$ cat config.mk
export PLATFORM = asap7
export DESIGN_NAME = wishbone_arbiter
export DESIGN_NICKNAME = d
export VERILOG_FILES = /design/src/rtl/wishbone_arbiter.sv
export SDC_FILE = /design/constraint.sdc
export NUM_CORES = 1
export LEC_CHECK = 0
export BUFFER_PORTS_ARGS = -buffer_cell BUFx4_ASAP7_75t_R
export CORE_AREA = 2.5 2.5 10.3 12.4
export CORNER = WC
export DETAILED_ROUTE_END_ITERATION = 7
export DIE_AREA = 0 0 12.8 14.9
export GPL_TIMING_DRIVEN = 0
export PLACE_DENSITY_LB_ADDON = 0.05
export SLEW_MARGIN = 20
export SYNTH_ARGS = -nofsm -noshare
export SYNTH_HDL_FRONTEND = slang
export SYNTH_SLANG_ARGS = --single-unit
$ cat constraint.sdc
# times in ps, capacitances in fF
create_clock -name clk -period 310 [get_ports clk]
set_input_delay 0 -clock clk [delete_from_list [all_inputs] [get_ports clk]]
set_output_delay 0 -clock clk [all_outputs]
set_load 1 [all_outputs]
$ cat src/rtl/wishbone_arbiter.sv
// Two-master Wishbone arbiter with round-robin tie break and a dead cycle on every handover.
// Optional stalled-strobe watchdog compiled in with WB_ARB_TIMEOUT_EN.
module wishbone_arbiter #(
  parameter logic [15:0] TIMEOUT_CYCLES = 16'd1024
) (
  input  logic        clk,
  input  logic        rst,

  input  logic [31:0] m0_addr_i,
  input  logic [31:0] m0_dat_i,
  output logic [31:0] m0_dat_o,
  input  logic        m0_str_i,
  input  logic        m0_cyc_i,
  input  logic        m0_we_i,
  input  logic [3:0]  m0_sel_i,
  output logic        m0_ack_o,

  input  logic [31:0] m1_addr_i,
  input  logic [31:0] m1_dat_i,
  output logic [31:0] m1_dat_o,
  input  logic        m1_str_i,
  input  logic        m1_cyc_i,
  input  logic        m1_we_i,
  input  logic [3:0]  m1_sel_i,
  output logic        m1_ack_o,

  output logic [31:0] s_addr_o,
  output logic [31:0] s_dat_o,
  input  logic [31:0] s_dat_i,
  output logic        s_str_o,
  output logic        s_cyc_o,
  output logic        s_we_o,
  output logic [3:0]  s_sel_o,
  input  logic        s_ack_i,

  output logic [1:0]  grant,
  output logic        timeout
);

  typedef enum logic [1:0] {
    IDLE   = 2'd0,
    GRANT0 = 2'd1,
    GRANT1 = 2'd2
  } state_t;

  state_t r_state;
  state_t w_stateNext;
  logic   r_lastOwner;
  logic   w_toExpire;

`ifdef WB_ARB_TIMEOUT_EN
  logic [15:0] r_toCount;
  logic        w_stall;

  assign w_stall    = (r_state != IDLE) && s_str_o && !s_ack_i;
  assign w_toExpire = (r_state != IDLE) && (r_toCount == TIMEOUT_CYCLES);

  // Counts consecutive stalled strobe cycles of the current owner
  always_ff @(posedge clk) begin
    if (rst) begin
      r_toCount <= 16'd0;
    end else if (w_toExpire || !w_stall) begin
      r_toCount <= 16'd0;
    end else begin
      r_toCount <= r_toCount + 16'd1;
    end
  end

  assign timeout = w_toExpire;
`else
  assign w_toExpire = 1'b0;
  assign timeout    = 1'b0;
`endif

  always_ff @(posedge clk) begin
    if (rst) begin
      r_state     <= IDLE;
      r_lastOwner <= 1'b1;
    end else begin
      r_state <= w_stateNext;
      if (r_state == IDLE && w_stateNext == GRANT0) begin
        r_lastOwner <= 1'b0;
      end else if (r_state == IDLE && w_stateNext == GRANT1) begin
        r_lastOwner <= 1'b1;
      end
    end
  end

  // Grants are only issued from IDLE, so every handover costs one dead cycle
  always_comb begin
    w_stateNext = r_state;
    case (r_state)
      IDLE: begin
        if (m0_cyc_i && m1_cyc_i) begin
          w_stateNext = r_lastOwner ? GRANT0 : GRANT1;
        end else if (m0_cyc_i) begin
          w_stateNext = GRANT0;
        end else if (m1_cyc_i) begin
          w_stateNext = GRANT1;
        end
      end
      GRANT0: begin
        if (!m0_cyc_i || w_toExpire) begin
          w_stateNext = IDLE;
        end
      end
      GRANT1: begin
        if (!m1_cyc_i || w_toExpire) begin
          w_stateNext = IDLE;
        end
      end
      default: w_stateNext = IDLE;
    endcase
  end

  always_comb begin
    s_addr_o = 32'd0;
    s_dat_o  = 32'd0;
    s_str_o  = 1'b0;
    s_cyc_o  = 1'b0;
    s_we_o   = 1'b0;
    s_sel_o  = 4'd0;
    m0_ack_o = 1'b0;
    m1_ack_o = 1'b0;
    grant    = 2'b00;
    case (r_state)
      GRANT0: begin
        s_addr_o = m0_addr_i;
        s_dat_o  = m0_dat_i;
        s_str_o  = m0_str_i;
        s_cyc_o  = m0_cyc_i;
        s_we_o   = m0_we_i;
        s_sel_o  = m0_sel_i;
        m0_ack_o = s_ack_i;
        grant    = 2'b01;
      end
      GRANT1: begin
        s_addr_o = m1_addr_i;
        s_dat_o  = m1_dat_i;
        s_str_o  = m1_str_i;
        s_cyc_o  = m1_cyc_i;
        s_we_o   = m1_we_i;
        s_sel_o  = m1_sel_i;
        m1_ack_o = s_ack_i;
        grant    = 2'b10;
      end
      default: ;
    endcase
  end

  assign m0_dat_o = s_dat_i;
  assign m1_dat_o = s_dat_i;

endmodule
==> impl_results.md, run 1 <==
- Filler instances: 355
- Clk pwr share: 0.081
- Vias in the first global route: 3203
- Worst-path clk slew: 15 ps
- Largest cells by area after synthesis: AO22x2 (51%), BUFx2 (24%), BUFx6f (8.8%)
- Max_slew headroom: 0.746
- CTS max path bufs: 2
- CP Data Required Time: 310 ps
- Total power: 0.000179 W
- Vias/cell: 5.70
- Number of diodes: 0
- Final Net Count: roughly 640
- Post-Place Setup Slack: between 10 and 15 ps
- Sink Count: 3
- First-pass GRT wire length: 2230 microns
- LEAKAGE: ~1000 nW
- Critical path startpoint: r_state[0]$_SDFF_PP0_
- Worst setup margin: -23.2 ps
- Wire per inst: 3.04 microns
- Comb power frac: 0.858
- Worst vdd ir: 1070 uV
- Worst hold path class: input port to flip-flop
- Fin. Hold Viols: 0
- Crit path time final: between 300 and 400 ps
- R2r setup slk: 49 ps
- Ys Warns: 1
- Reg-to-Reg Start: r_state[1]$_SDFF_PP0_
- Die W: 12.8 microns
- Post-route cell area: ~55 sq um
- Min Hold Slack: about 3.6 ps
- Fmax: 3000 MHz
- Placed Instance Area: 50.7 sq um
- Global Route Usage Sum: 0.0985
- Multi-input gate area: 11.7 sq um
- Mean area per synthesized cell: about 0.12 sq um
- Register area: between 0.8 and 0.9 sq um
- Crit path max fanout: 9
- Clock Skew: 2.19 ps
- Synth Cell Area: 19.8 sq um
- Sequential share of the synthesized area: 0.0442
- Crit Path Class: flip-flop to output pin
- P_sw: 0.0000473 W
- Mapped Cells: about 170
- Cell taking the most area after synthesis: AO22x2
- Post-detailed-route DRC marker count: 0
- Net Count, Synth: 348
- H-tree levels: 1
- First-pass DRT Iterations: 3
- Starting DRT DRC Count: 59
- CP Capture Point: s_addr_o[13]
- Status: finished, violations left
- CTS tree: done
- Rows: 35
- Post-DRT Antenna Nets: 0
- P&R area growth vs syn: 177%
- Most common cell after layout, fill and taps aside: BUFx4
- Number of cells on the worst reg-to-reg path: 4
- Initial Util: 0.271
- Layout cell share with drive strength beyond 1: 0.968
- Root buf cell: BUFx2
- Worst skew pair latency: approximately 50 ps
- Drt total wl: 1630 microns
- Number of port buffers: 283
- Most frequent cells in the layout: BUFx4 (214), BUFx6f (79), BUFx2 (76), AO22x2 (69)
- Yosys reg bits: 3
- R2r endpoint: r_state[1]$_SDFF_PP0_
- Final setup viols: 71
- Final HPWL from detailed placement: approximately 1500 microns
- Num ports: 317
- Final worst path period share: 1.07
- Core Footprint: 73.0 sq um
- Pwr per Cell Area: 3270 mW/mm^2
- CTS Buf Count: 3
- Total vias in the final route: 3047
- Register share of total power: 0.061
- Die Y: 14.9 microns
- Hold Path Origin: m0_cyc_i
- Crit path DAT: 333 ps
- RSZ-0062 raised after global routing: true
- CP startpoint kind: flip-flop
- Worst Tran Pin Value: about 81 ps
- Synth top area share: 0.508
- Die ar.: 191 sq um
- P_int: 0.000131 W
- Switching Fraction: 0.264
- Remaining global-route overflow: 0
- Failing checks: setup timing
- Critical Path End Type: output pin
- Max cap viols: 0
- Slew Limit Fails: 0
- RePlAce Congestion: roughly 0.57
- Pin count of the biggest net entering global routing: 11
- Netlist cell types: 19
## what timing repair did
action                                  CTS  global route
setup buffers                             3             1
cloned                                    0             1
hold endpoints to repair                  2             0
hold buffers                              2             0
pin swaps                                 1             0
resized for setup                       128            14
endpoints found under the setup margin   72            71
## metal layers
layer,GRT usage,up-vias,wire [microns]
M7,0,-,0
M6,0.000639,0,1
M5,0.104,2,311
M4,0.133,170,433
M3,0.150,378,544
M2,0.118,1333,335
M1,-,1164,-
## metrics by stage
step	setup TNS, ps	std cells	util
2_1_floorplan	0	171	-
3_3_place_gp	0	524	0.695
3_5_place_dp	0	524	0.695
4_1_cts	-1256	533	0.743
5_1_grt	-2035	535	0.750
6_report	-1389	535	0.750
## sequential cells by signal (all words and copies together) (netlist names)
register,count
r_lastOwner,1
r_state,2
## power by group through the flow
stage	logic, W	clock network (W)	registers [W]
2_1_floorplan	0.0000492	0	0.0000110
3_3_place_gp	0.000139	0	0.0000111
3_5_place_dp	0.000139	0	0.0000112
4_1_cts	0.000153	0.0000148	0.0000108
5_1_grt	0.000160	0.0000157	0.0000109
6_report	0.000154	0.0000146	0.0000109
## cells in the mapped netlist
cell type  count
AND2x2         1
AND2x4         2
AND3x1         2
AO21x1         3
AO22x1         1
AO22x2        69
AOI211x1       1
BUFx12f        2
BUFx2         66
BUFx6f        12
DFFHQNx1       3
INVx1          2
INVx2          1
INVx3          1
NAND2x1        1
NOR2x1         1
OA211x2        1
OR3x1          1
TIELOx1        1
## critical path, cell delays in order, from the launching register on
cell and delay, ps:
DFFHQNx1 103, INVx3 22, AND2x6 49, BUFx3 38
AO22x2 43, BUFx6f 26
## final cells by class
class | count | area share
Timing Repair Buffer | 290 | 0.592
Multi-Input combinational cell | 83 | 0.213
Buffer | 80 | 0.132
Tap cell | 70 | 0.0373
Sequential cell | 3 | 0.0160
Clock buffer | 4 | 0.00533
Inverter | 4 | 0.00399
Tie cell | 1 | 0.000799
## kinds of logic after synthesis
family          after synthesis  share of synthesized area
compound gates               75                      0.543
flops                         3                     0.0442
buf+inv                      84                      0.369
other cells                   1                    0.00221
simple gates                  8                     0.0413
## worst min-delay path by stage
stage                             to  slack (ps)  cells past startpoint
2_1_floorplan  r_state[0]$_SDFF_PP0_          -7                      1
3_3_place_gp   r_state[0]$_SDFF_PP0_          28                      2
3_5_place_dp   r_state[0]$_SDFF_PP0_          31                      2
4_1_cts        r_state[0]$_SDFF_PP0_           2                      3
5_1_grt        r_state[0]$_SDFF_PP0_           3                      3
6_report       r_state[0]$_SDFF_PP0_           4                      3
(Power assumes the default switching activity.)
==> run 2: changes to the inputs <==
--- a/config.mk
+++ b/config.mk
@@ -16,3 +16,4 @@
 export SYNTH_ARGS = -nofsm -noshare
 export SYNTH_HDL_FRONTEND = slang
 export SYNTH_SLANG_ARGS = --single-unit
+export TNS_END_PERCENT = 30
==> run 2 against run 1 <==
The flow still finishes with violations (setup timing). Final area up 1.6%. Hold slack got worse by 0.67 ps. Critical path depth stayed put. Sequential power about the same. Register-to-register slack worse by 3 ps. Sequential cell count stayed put. Fmax shrank 2.5%. Die area is the same. Largest power group unchanged.
==> impl_results.md, run 2 (synthesis gave the netlist of run 1 again) <==
- Status: finished, violations left
- Failing checks: setup timing
- Max_slew headroom: 0.718 (-0.0282)
- R2r endpoint: r_state[1]$_SDFF_PP0_
- Number of diodes: 0 (unchanged)
- Worst setup margin: -31.8 ps (-8.61 ps)
- Sink Count: 3 (unchanged)
- Pin count of the biggest net entering global routing: 11 (unchanged)
- Post-detailed-route DRC marker count: 0 (unchanged)
- Remaining global-route overflow: 0 (unchanged)
- Crit path max fanout: 5 (-4)
- CTS Buf Count: 3 (unchanged)
- P&R area growth vs syn: 181%
- Die W: 12.8 microns (unchanged)
- Crit path time final: 342 ps (+8.61 ps)
- R2r setup slk: 46 ps (-3 ps)
- Final Net Count: 650 (+1.1%)
- Number of port buffers: 283 (unchanged)
- Final worst path period share: 1.10 (+0.0278)
- M4 WL post-DR: 438 microns (+1.2%)
- Largest reg by FF count: r_state
- Clock Skew: 2.32 ps (+0.130 ps)
- CP startpoint kind: flip-flop
- Worst skew pair latency: 50 ps (about the same)
- Reg-to-Reg Start: r_state[1]$_SDFF_PP0_
- LEAKAGE: 1070 nW (+2.3%)
- Crit Path Class: flip-flop to output pin
- Post-DRT Antenna Nets: 0 (unchanged)
- Slew Limit Fails: 0 (unchanged)
- Drt total wl: 1660 microns (+2.4%)
- Max cap viols: 0 (unchanged)
- CP Data Required Time: 310 ps (about the same)
- Hold EP: r_state[0]$_SDFF_PP0_
- Initial Util: 0.271 (unchanged)
- Core Footprint: 73.0 sq um (unchanged)
- Final HPWL from detailed placement: 1520 microns (unchanged)
- Most common cell after layout, fill and taps aside: BUFx4
- Num ports: 317 (unchanged)
- Critical Path End Type: output pin
- WL M2: 349 microns (+4.2%)
- First-pass DRT Iterations: 3 (unchanged)
- Root buf cell: BUFx2
- Rows: 35 (unchanged)
- Hold Path Origin: m0_cyc_i
- Max reg flops: 2 (unchanged)
- Pwr per Cell Area: 3280 mW/mm^2 (+0.11%)
- Worst hold path class: input port to flip-flop
- Post-Route Utilization: 0.762 (+0.0120)
- H-tree levels: 1 (unchanged)
- Crit path DAT: 342 ps (+9 ps)
- Worst-path clk slew: 15 ps (about the same)
- Most frequent cells in the layout: BUFx4 (213), BUFx6f (81), BUFx2 (77), AO22x2 (69)
- CTS tree: done
- Setup TNS: -1892 ps (-503 ps)
- Worst vdd ir: 1060 uV (-1.0%)
- Fmax: 2930 MHz (-2.5%)
- Vias/cell: 5.68 (-0.22%)
- Cell Count, Final, Fillers Out: 542 (+1.3%)
- RSZ-0062 raised after global routing: true
- Post-Place Cells: 524 (unchanged)
- Worst Tran Pin Value: 90.2 ps (+9.03 ps)
- Fin. Hold Viols: 0 (unchanged)
- Layout cell share with drive strength beyond 1: 0.968 (about the same)
- Die Y: 14.9 microns (unchanged)
- Post-Place Setup Slack: 13.5 ps (unchanged)
- Vias in the first global route: 3188 (-0.47%)
- Number of cells on the worst reg-to-reg path: 4 (unchanged)
- Total vias in the final route: 3080 (+1.1%)
- Starting DRT DRC Count: 27 (-54%)
- Final setup viols: 71 (unchanged)
- Global Route Usage Sum: 0.0986 (about the same)
- Hold Crit Depth: 3 (unchanged)
- Top Registers: r_state x2, r_lastOwner x1
- RePlAce Congestion: 0.566 (unchanged)
- CTS max path bufs: 2 (unchanged)
- Die ar.: 191 sq um (unchanged)
- First-pass GRT wire length: 2230 microns (about the same)
- M3 WL: 561 microns (+3.1%)
- Wire per inst: 3.07 microns (+1.1%)
==> run 2: cell count changes in the layout (fill, tap and decap cells not counted), sizes merged <==
cell  change
BUF       +5
AND2      +2
==> run 2: repair_timing <==
| action | in CTS | in global routing |
|---|---|---|
| endpoints found under the hold margin | 2 | 0 |
| gates cloned | 0 | 5 |
| pin swaps | 44 | 9 |
| setup endpoints to repair | 72 | 71 |
| hold buffers | 2 | 0 |
| setup buffers | 3 | 4 |
| gates resized for setup | 132 | 17 |
==> run 2: where the power goes <==
group | switching (W) | total, W | internal [W] | leakage (nW)
registers | 0.00000101 | 0.0000110 | 0.00000993 | 8.85
logic | 0.0000429 | 0.000157 | 0.000113 | 1060
clock network | 0.00000460 | 0.0000146 | 0.0000100 | 3.77
total | 0.0000485 | 0.000182 | 0.000133 | 1070
==> run 2: area by class of cell <==
class | count | area [sq um]
Timing Repair Buffer | 295 | 33.0
Fill cell | 354 | 17.4
Multi-Input combinational cell | 85 | 12.0
Buffer | 80 | 7.20
Tap cell | 70 | 2.04
Sequential cell | 3 | 0.875
Clock buffer | 4 | 0.292
Inverter | 4 | 0.219
Tie cell | 1 | 0.0437
==> run 2: metal layers <==
layer | vias to the layer above | track usage | part of all wire
M1 | 1180 | - | -
M4 | 170 | 0.133 | 0.26
M3 | 379 | 0.149 | 0.34
M7 | - | 0 | 0
M5 | 2 | 0.103 | 0.19
M2 | 1349 | 0.121 | 0.21
M6 | 0 | 0.000639 | 0.00060
==> run 2: worst max-delay path, stage by stage (launching register included) <==
cell and delay (ps):
DFFHQNx1 107, BUFx3 46, AND2x4 37, BUFx6f 31, AO22x2 41, BUFx6f 27
==> run 2: metrics by stage <==
stage	power, W	area, sq um	hold slack, ps
6_report	0.000182	55.6	2.97
5_1_grt	0.000190	55.6	3.30
4_1_cts	0.000179	54.3	1.55
3_5_place_dp	0.000150	50.7	31.3
3_3_place_gp	0.000150	50.7	28.5
2_1_floorplan	0.0000603	19.8	-7.00
==> run 2: worst max-delay path by stage <==
stage	start	endpoint	slack, ps	depth (start not counted)
floorplan	r_state[1]$_SDFF_PP0_	r_state[1]$_SDFF_PP0_	63	3
global placement	r_state[0]$_SDFF_PP0_	s_dat_o[30]	13	5
detailed placement	r_state[0]$_SDFF_PP0_	s_addr_o[17]	14	5
CTS	r_state[0]$_SDFF_PP0_	s_addr_o[17]	-30	5
global route	r_state[1]$_SDFF_PP0_	s_dat_o[16]	-40	5
finish	r_state[0]$_SDFF_PP0_	s_dat_o[7]	-32	5
==> run 3: changes to the inputs <==
--- a/config.mk
+++ b/config.mk
@@ -6,12 +6,13 @@
 export NUM_CORES = 1
 export LEC_CHECK = 0
 export BUFFER_PORTS_ARGS = -buffer_cell BUFx4_ASAP7_75t_R
-export CORE_AREA = 2.5 2.5 10.3 12.4
+export CORE_AREA = 2.5 2.5 10.2 12.2
 export CORNER = WC
+export CTS_BUF_LIST = BUFx2_ASAP7_75t_R
 export DETAILED_ROUTE_END_ITERATION = 7
-export DIE_AREA = 0 0 12.8 14.9
+export DIE_AREA = 0 0 12.7 14.7
 export GPL_TIMING_DRIVEN = 0
-export PLACE_DENSITY_LB_ADDON = 0.05
+export PLACE_DENSITY = 0.83
 export SLEW_MARGIN = 20
 export SYNTH_ARGS = -nofsm -noshare
 export SYNTH_HDL_FRONTEND = slang
==> run 3 against run 2 <==
Fmax grew 5.2%. Combinational power down 4%. Setup slack better by 17 ps. Via count did not move. Hold slack gained 0.46 ps. Sequential share of layout area about the same. First-iteration DRC count grew to 2.7 times the previous value. Clock skew down 0.42 ps. Clock-buffer cell count unchanged. Non-clock buffer count decreased by 6. The run still ends with setup timing unresolved.
==> impl_results.md, run 3 (synthesis gave the netlist of run 1 again) <==
- Status: finished, violations left
- Failing checks: setup timing
- Most common cell after layout, fill and taps aside: BUFx4
- Layout cell share with drive strength beyond 1: 0.968 (about the same)
- Slew Limit Fails: 0 (unchanged)
- Critical Path End Type: output pin
- Crit Path Class: flip-flop to output pin
- Worst hold path class: input port to flip-flop
- CP startpoint kind: flip-flop
- Root buf cell: BUFx2
- RePlAce Congestion: 0.584 (+3.2%)
- Hold Path Origin: m0_cyc_i
- CTS Buf Count: 3 (unchanged)
- Largest reg by FF count: r_state
- H-tree levels: 1 (unchanged)
- Die ar.: 187 sq um (-2.1%)
- Final Net Count: 642 (-1.2%)
- Critical path startpoint: r_state[0]$_SDFF_PP0_
- P_sw: 0.0000472 W (-2.8%)
- First-pass DRT Iterations: 3 (unchanged)
- Drt total wl: 1620 microns (-2.5%)
- P_int: 0.000128 W (-3.7%)
- Number of port buffers: 283 (unchanged)
- P&R area growth vs syn: 173%
- Crit path DAT: 325 ps (-17 ps)
- Core Footprint: 72.0 sq um (-1.4%)
- Starting DRT DRC Count: 73 (+170%)
- Worst setup margin: -14.9 ps (+16.9 ps)
- Crit path max fanout: 10 (+5)
- Number of diodes: 0 (unchanged)
- Initial Util: 0.275 (+0.00385)
- Worst Tran Pin Value: 71.2 ps (-19.0 ps)
- Post-detailed-route DRC marker count: 0 (unchanged)
- Reg-to-Reg Start: r_state[0]$_SDFF_PP0_
- Register share of total power: 0.061 (about the same)
- Worst skew pair latency: 50 ps (about the same)
- Most frequent cells in the layout: BUFx4 (214), BUFx2 (76), AO22x2 (69), BUFx6f (61), BUFx4f (20)
- Sink Count: 3 (unchanged)
- Wire per inst: 3.04 microns (-1.0%)
- Comb power frac: 0.856 (-0.004)
- LEAKAGE: 1010 nW (-5.9%)
- CTS max path bufs: 2 (unchanged)
- CTS tree: done
- Vias in the first global route: 3186 (-0.063%)
- Pwr per Cell Area: 3260 mW/mm^2 (-0.56%)
- Remaining global-route overflow: 0 (unchanged)
- Worst-path clk slew: 15 ps (about the same)
- Final worst path period share: 1.05 (-0.0545)
- Total vias in the final route: 3080 (unchanged)
- RSZ-0062 raised after global routing: true
- Crit path time final: 325 ps (-16.9 ps)
- Post-Route Utilization: 0.750 (-0.0119)
- First-pass GRT wire length: 2180 microns (-2.6%)
- Switching Fraction: 0.268 (+0.00193)
- Num ports: 317 (unchanged)
- Top Registers: r_state x2, r_lastOwner x1
- Final HPWL from detailed placement: 1530 microns (+0.79%)
- Pin count of the biggest net entering global routing: 11 (unchanged)
- Setup TNS: -784 ps (+1108 ps)
- Vias/cell: 5.77 (+1.5%)
- CP Data Required Time: 310 ps (about the same)
- Max reg flops: 2 (unchanged)
- Fmax: 3080 MHz (+5.2%)
- Max_slew headroom: 0.777 (+0.0594)
- Worst vdd ir: 931 uV (-12%)
- Rows: 35 (unchanged)
- Global Route Usage Sum: 0.0987 (+0.000187)
- Final setup viols: 70 (-1.4%)
- Clk pwr share: 0.083 (+0.003)
- Fin. Hold Viols: 0 (unchanged)
- Die Y: 14.7 microns (-1.3%)
- Die W: 12.7 microns (-0.78%)
- Max cap viols: 0 (unchanged)
- Post-Place Setup Slack: 7.04 ps (-6.50 ps)
- Clock Skew: 1.91 ps (-0.418 ps)
- Post-DRT Antenna Nets: 0 (unchanged)
## run 3: cell count changes in the layout (fill, tap and decap cells not counted), sizes merged
| cell | delta |
|---|---|
| BUF | -6 |
| AND2 | -2 |
## run 3: power groups by stage
stage          clock network, W  registers [W]  logic [W]
6_report              0.0000146      0.0000108   0.000151
3_5_place_dp                  0      0.0000112   0.000140
5_1_grt               0.0000155      0.0000108   0.000157
4_1_cts               0.0000148      0.0000108   0.000152
3_3_place_gp                  0      0.0000111   0.000139
2_1_floorplan                 0      0.0000110  0.0000492
## run 3: metal layers
| layer | vias up | routed length, microns | GRT usage |
|---|---|---|---|
| M7 | - | 0 | 0 |
| M6 | 2 | 0 | 0 |
| M5 | 2 | 293 | 0.0907 |
| M4 | 178 | 473 | 0.152 |
| M3 | 405 | 507 | 0.144 |
| M2 | 1331 | 348 | 0.122 |
| M1 | 1162 | - | - |
## run 3: worst paths after layout
check | endpoint | slack (ps) | cells past startpoint
worst min-delay path | r_state[0]$_SDFF_PP0_ | 3 | 3
worst min register to register | r_state[0]$_SDFF_PP0_ | 96 | 1
worst max register to register | r_state[1]$_SDFF_PP0_ | 33 | 4
worst max-delay path | s_addr_o[8] | -15 | 5
## run 3: through the flow
stage | instances | power (W) | cell area, sq um | hold slack [ps]
global placement | 524 | 0.000150 | 50.7 | 28.5
CTS | 533 | 0.000177 | 53.9 | 2.65
detailed placement | 524 | 0.000151 | 50.7 | 30.9
finish | 534 | 0.000176 | 54.0 | 3.42
global route | 534 | 0.000183 | 54.0 | 4.15
floorplan | 171 | 0.0000603 | 19.8 | -7.00
## run 3: repair_timing
action                                 CTS  global route
pin swaps                               22             7
gates cloned                             0             0
gates resized for setup                119             2
setup endpoints to repair               72            71
hold buffers                             2             0
endpoints found under the hold margin    2             0
setup buffers                            3             1
## run 3: critical path, cell delays in order (launching register included)
cell and delay (ps):
DFFHQNx1 98, INVx3 20, AND2x6 47, BUFx6f 36, AO22x2 44, BUFx6f 27
## run 3: final cells by class
cell class	instances	area [sq um]
fill	369	18.0
multi-input combinational	83	11.7
buffer	80	7.09
tie	1	0.0437
clock buffer	4	0.292
inverter	4	0.219
timing repair buffer	289	31.8
sequential	3	0.875
tap	70	2.04
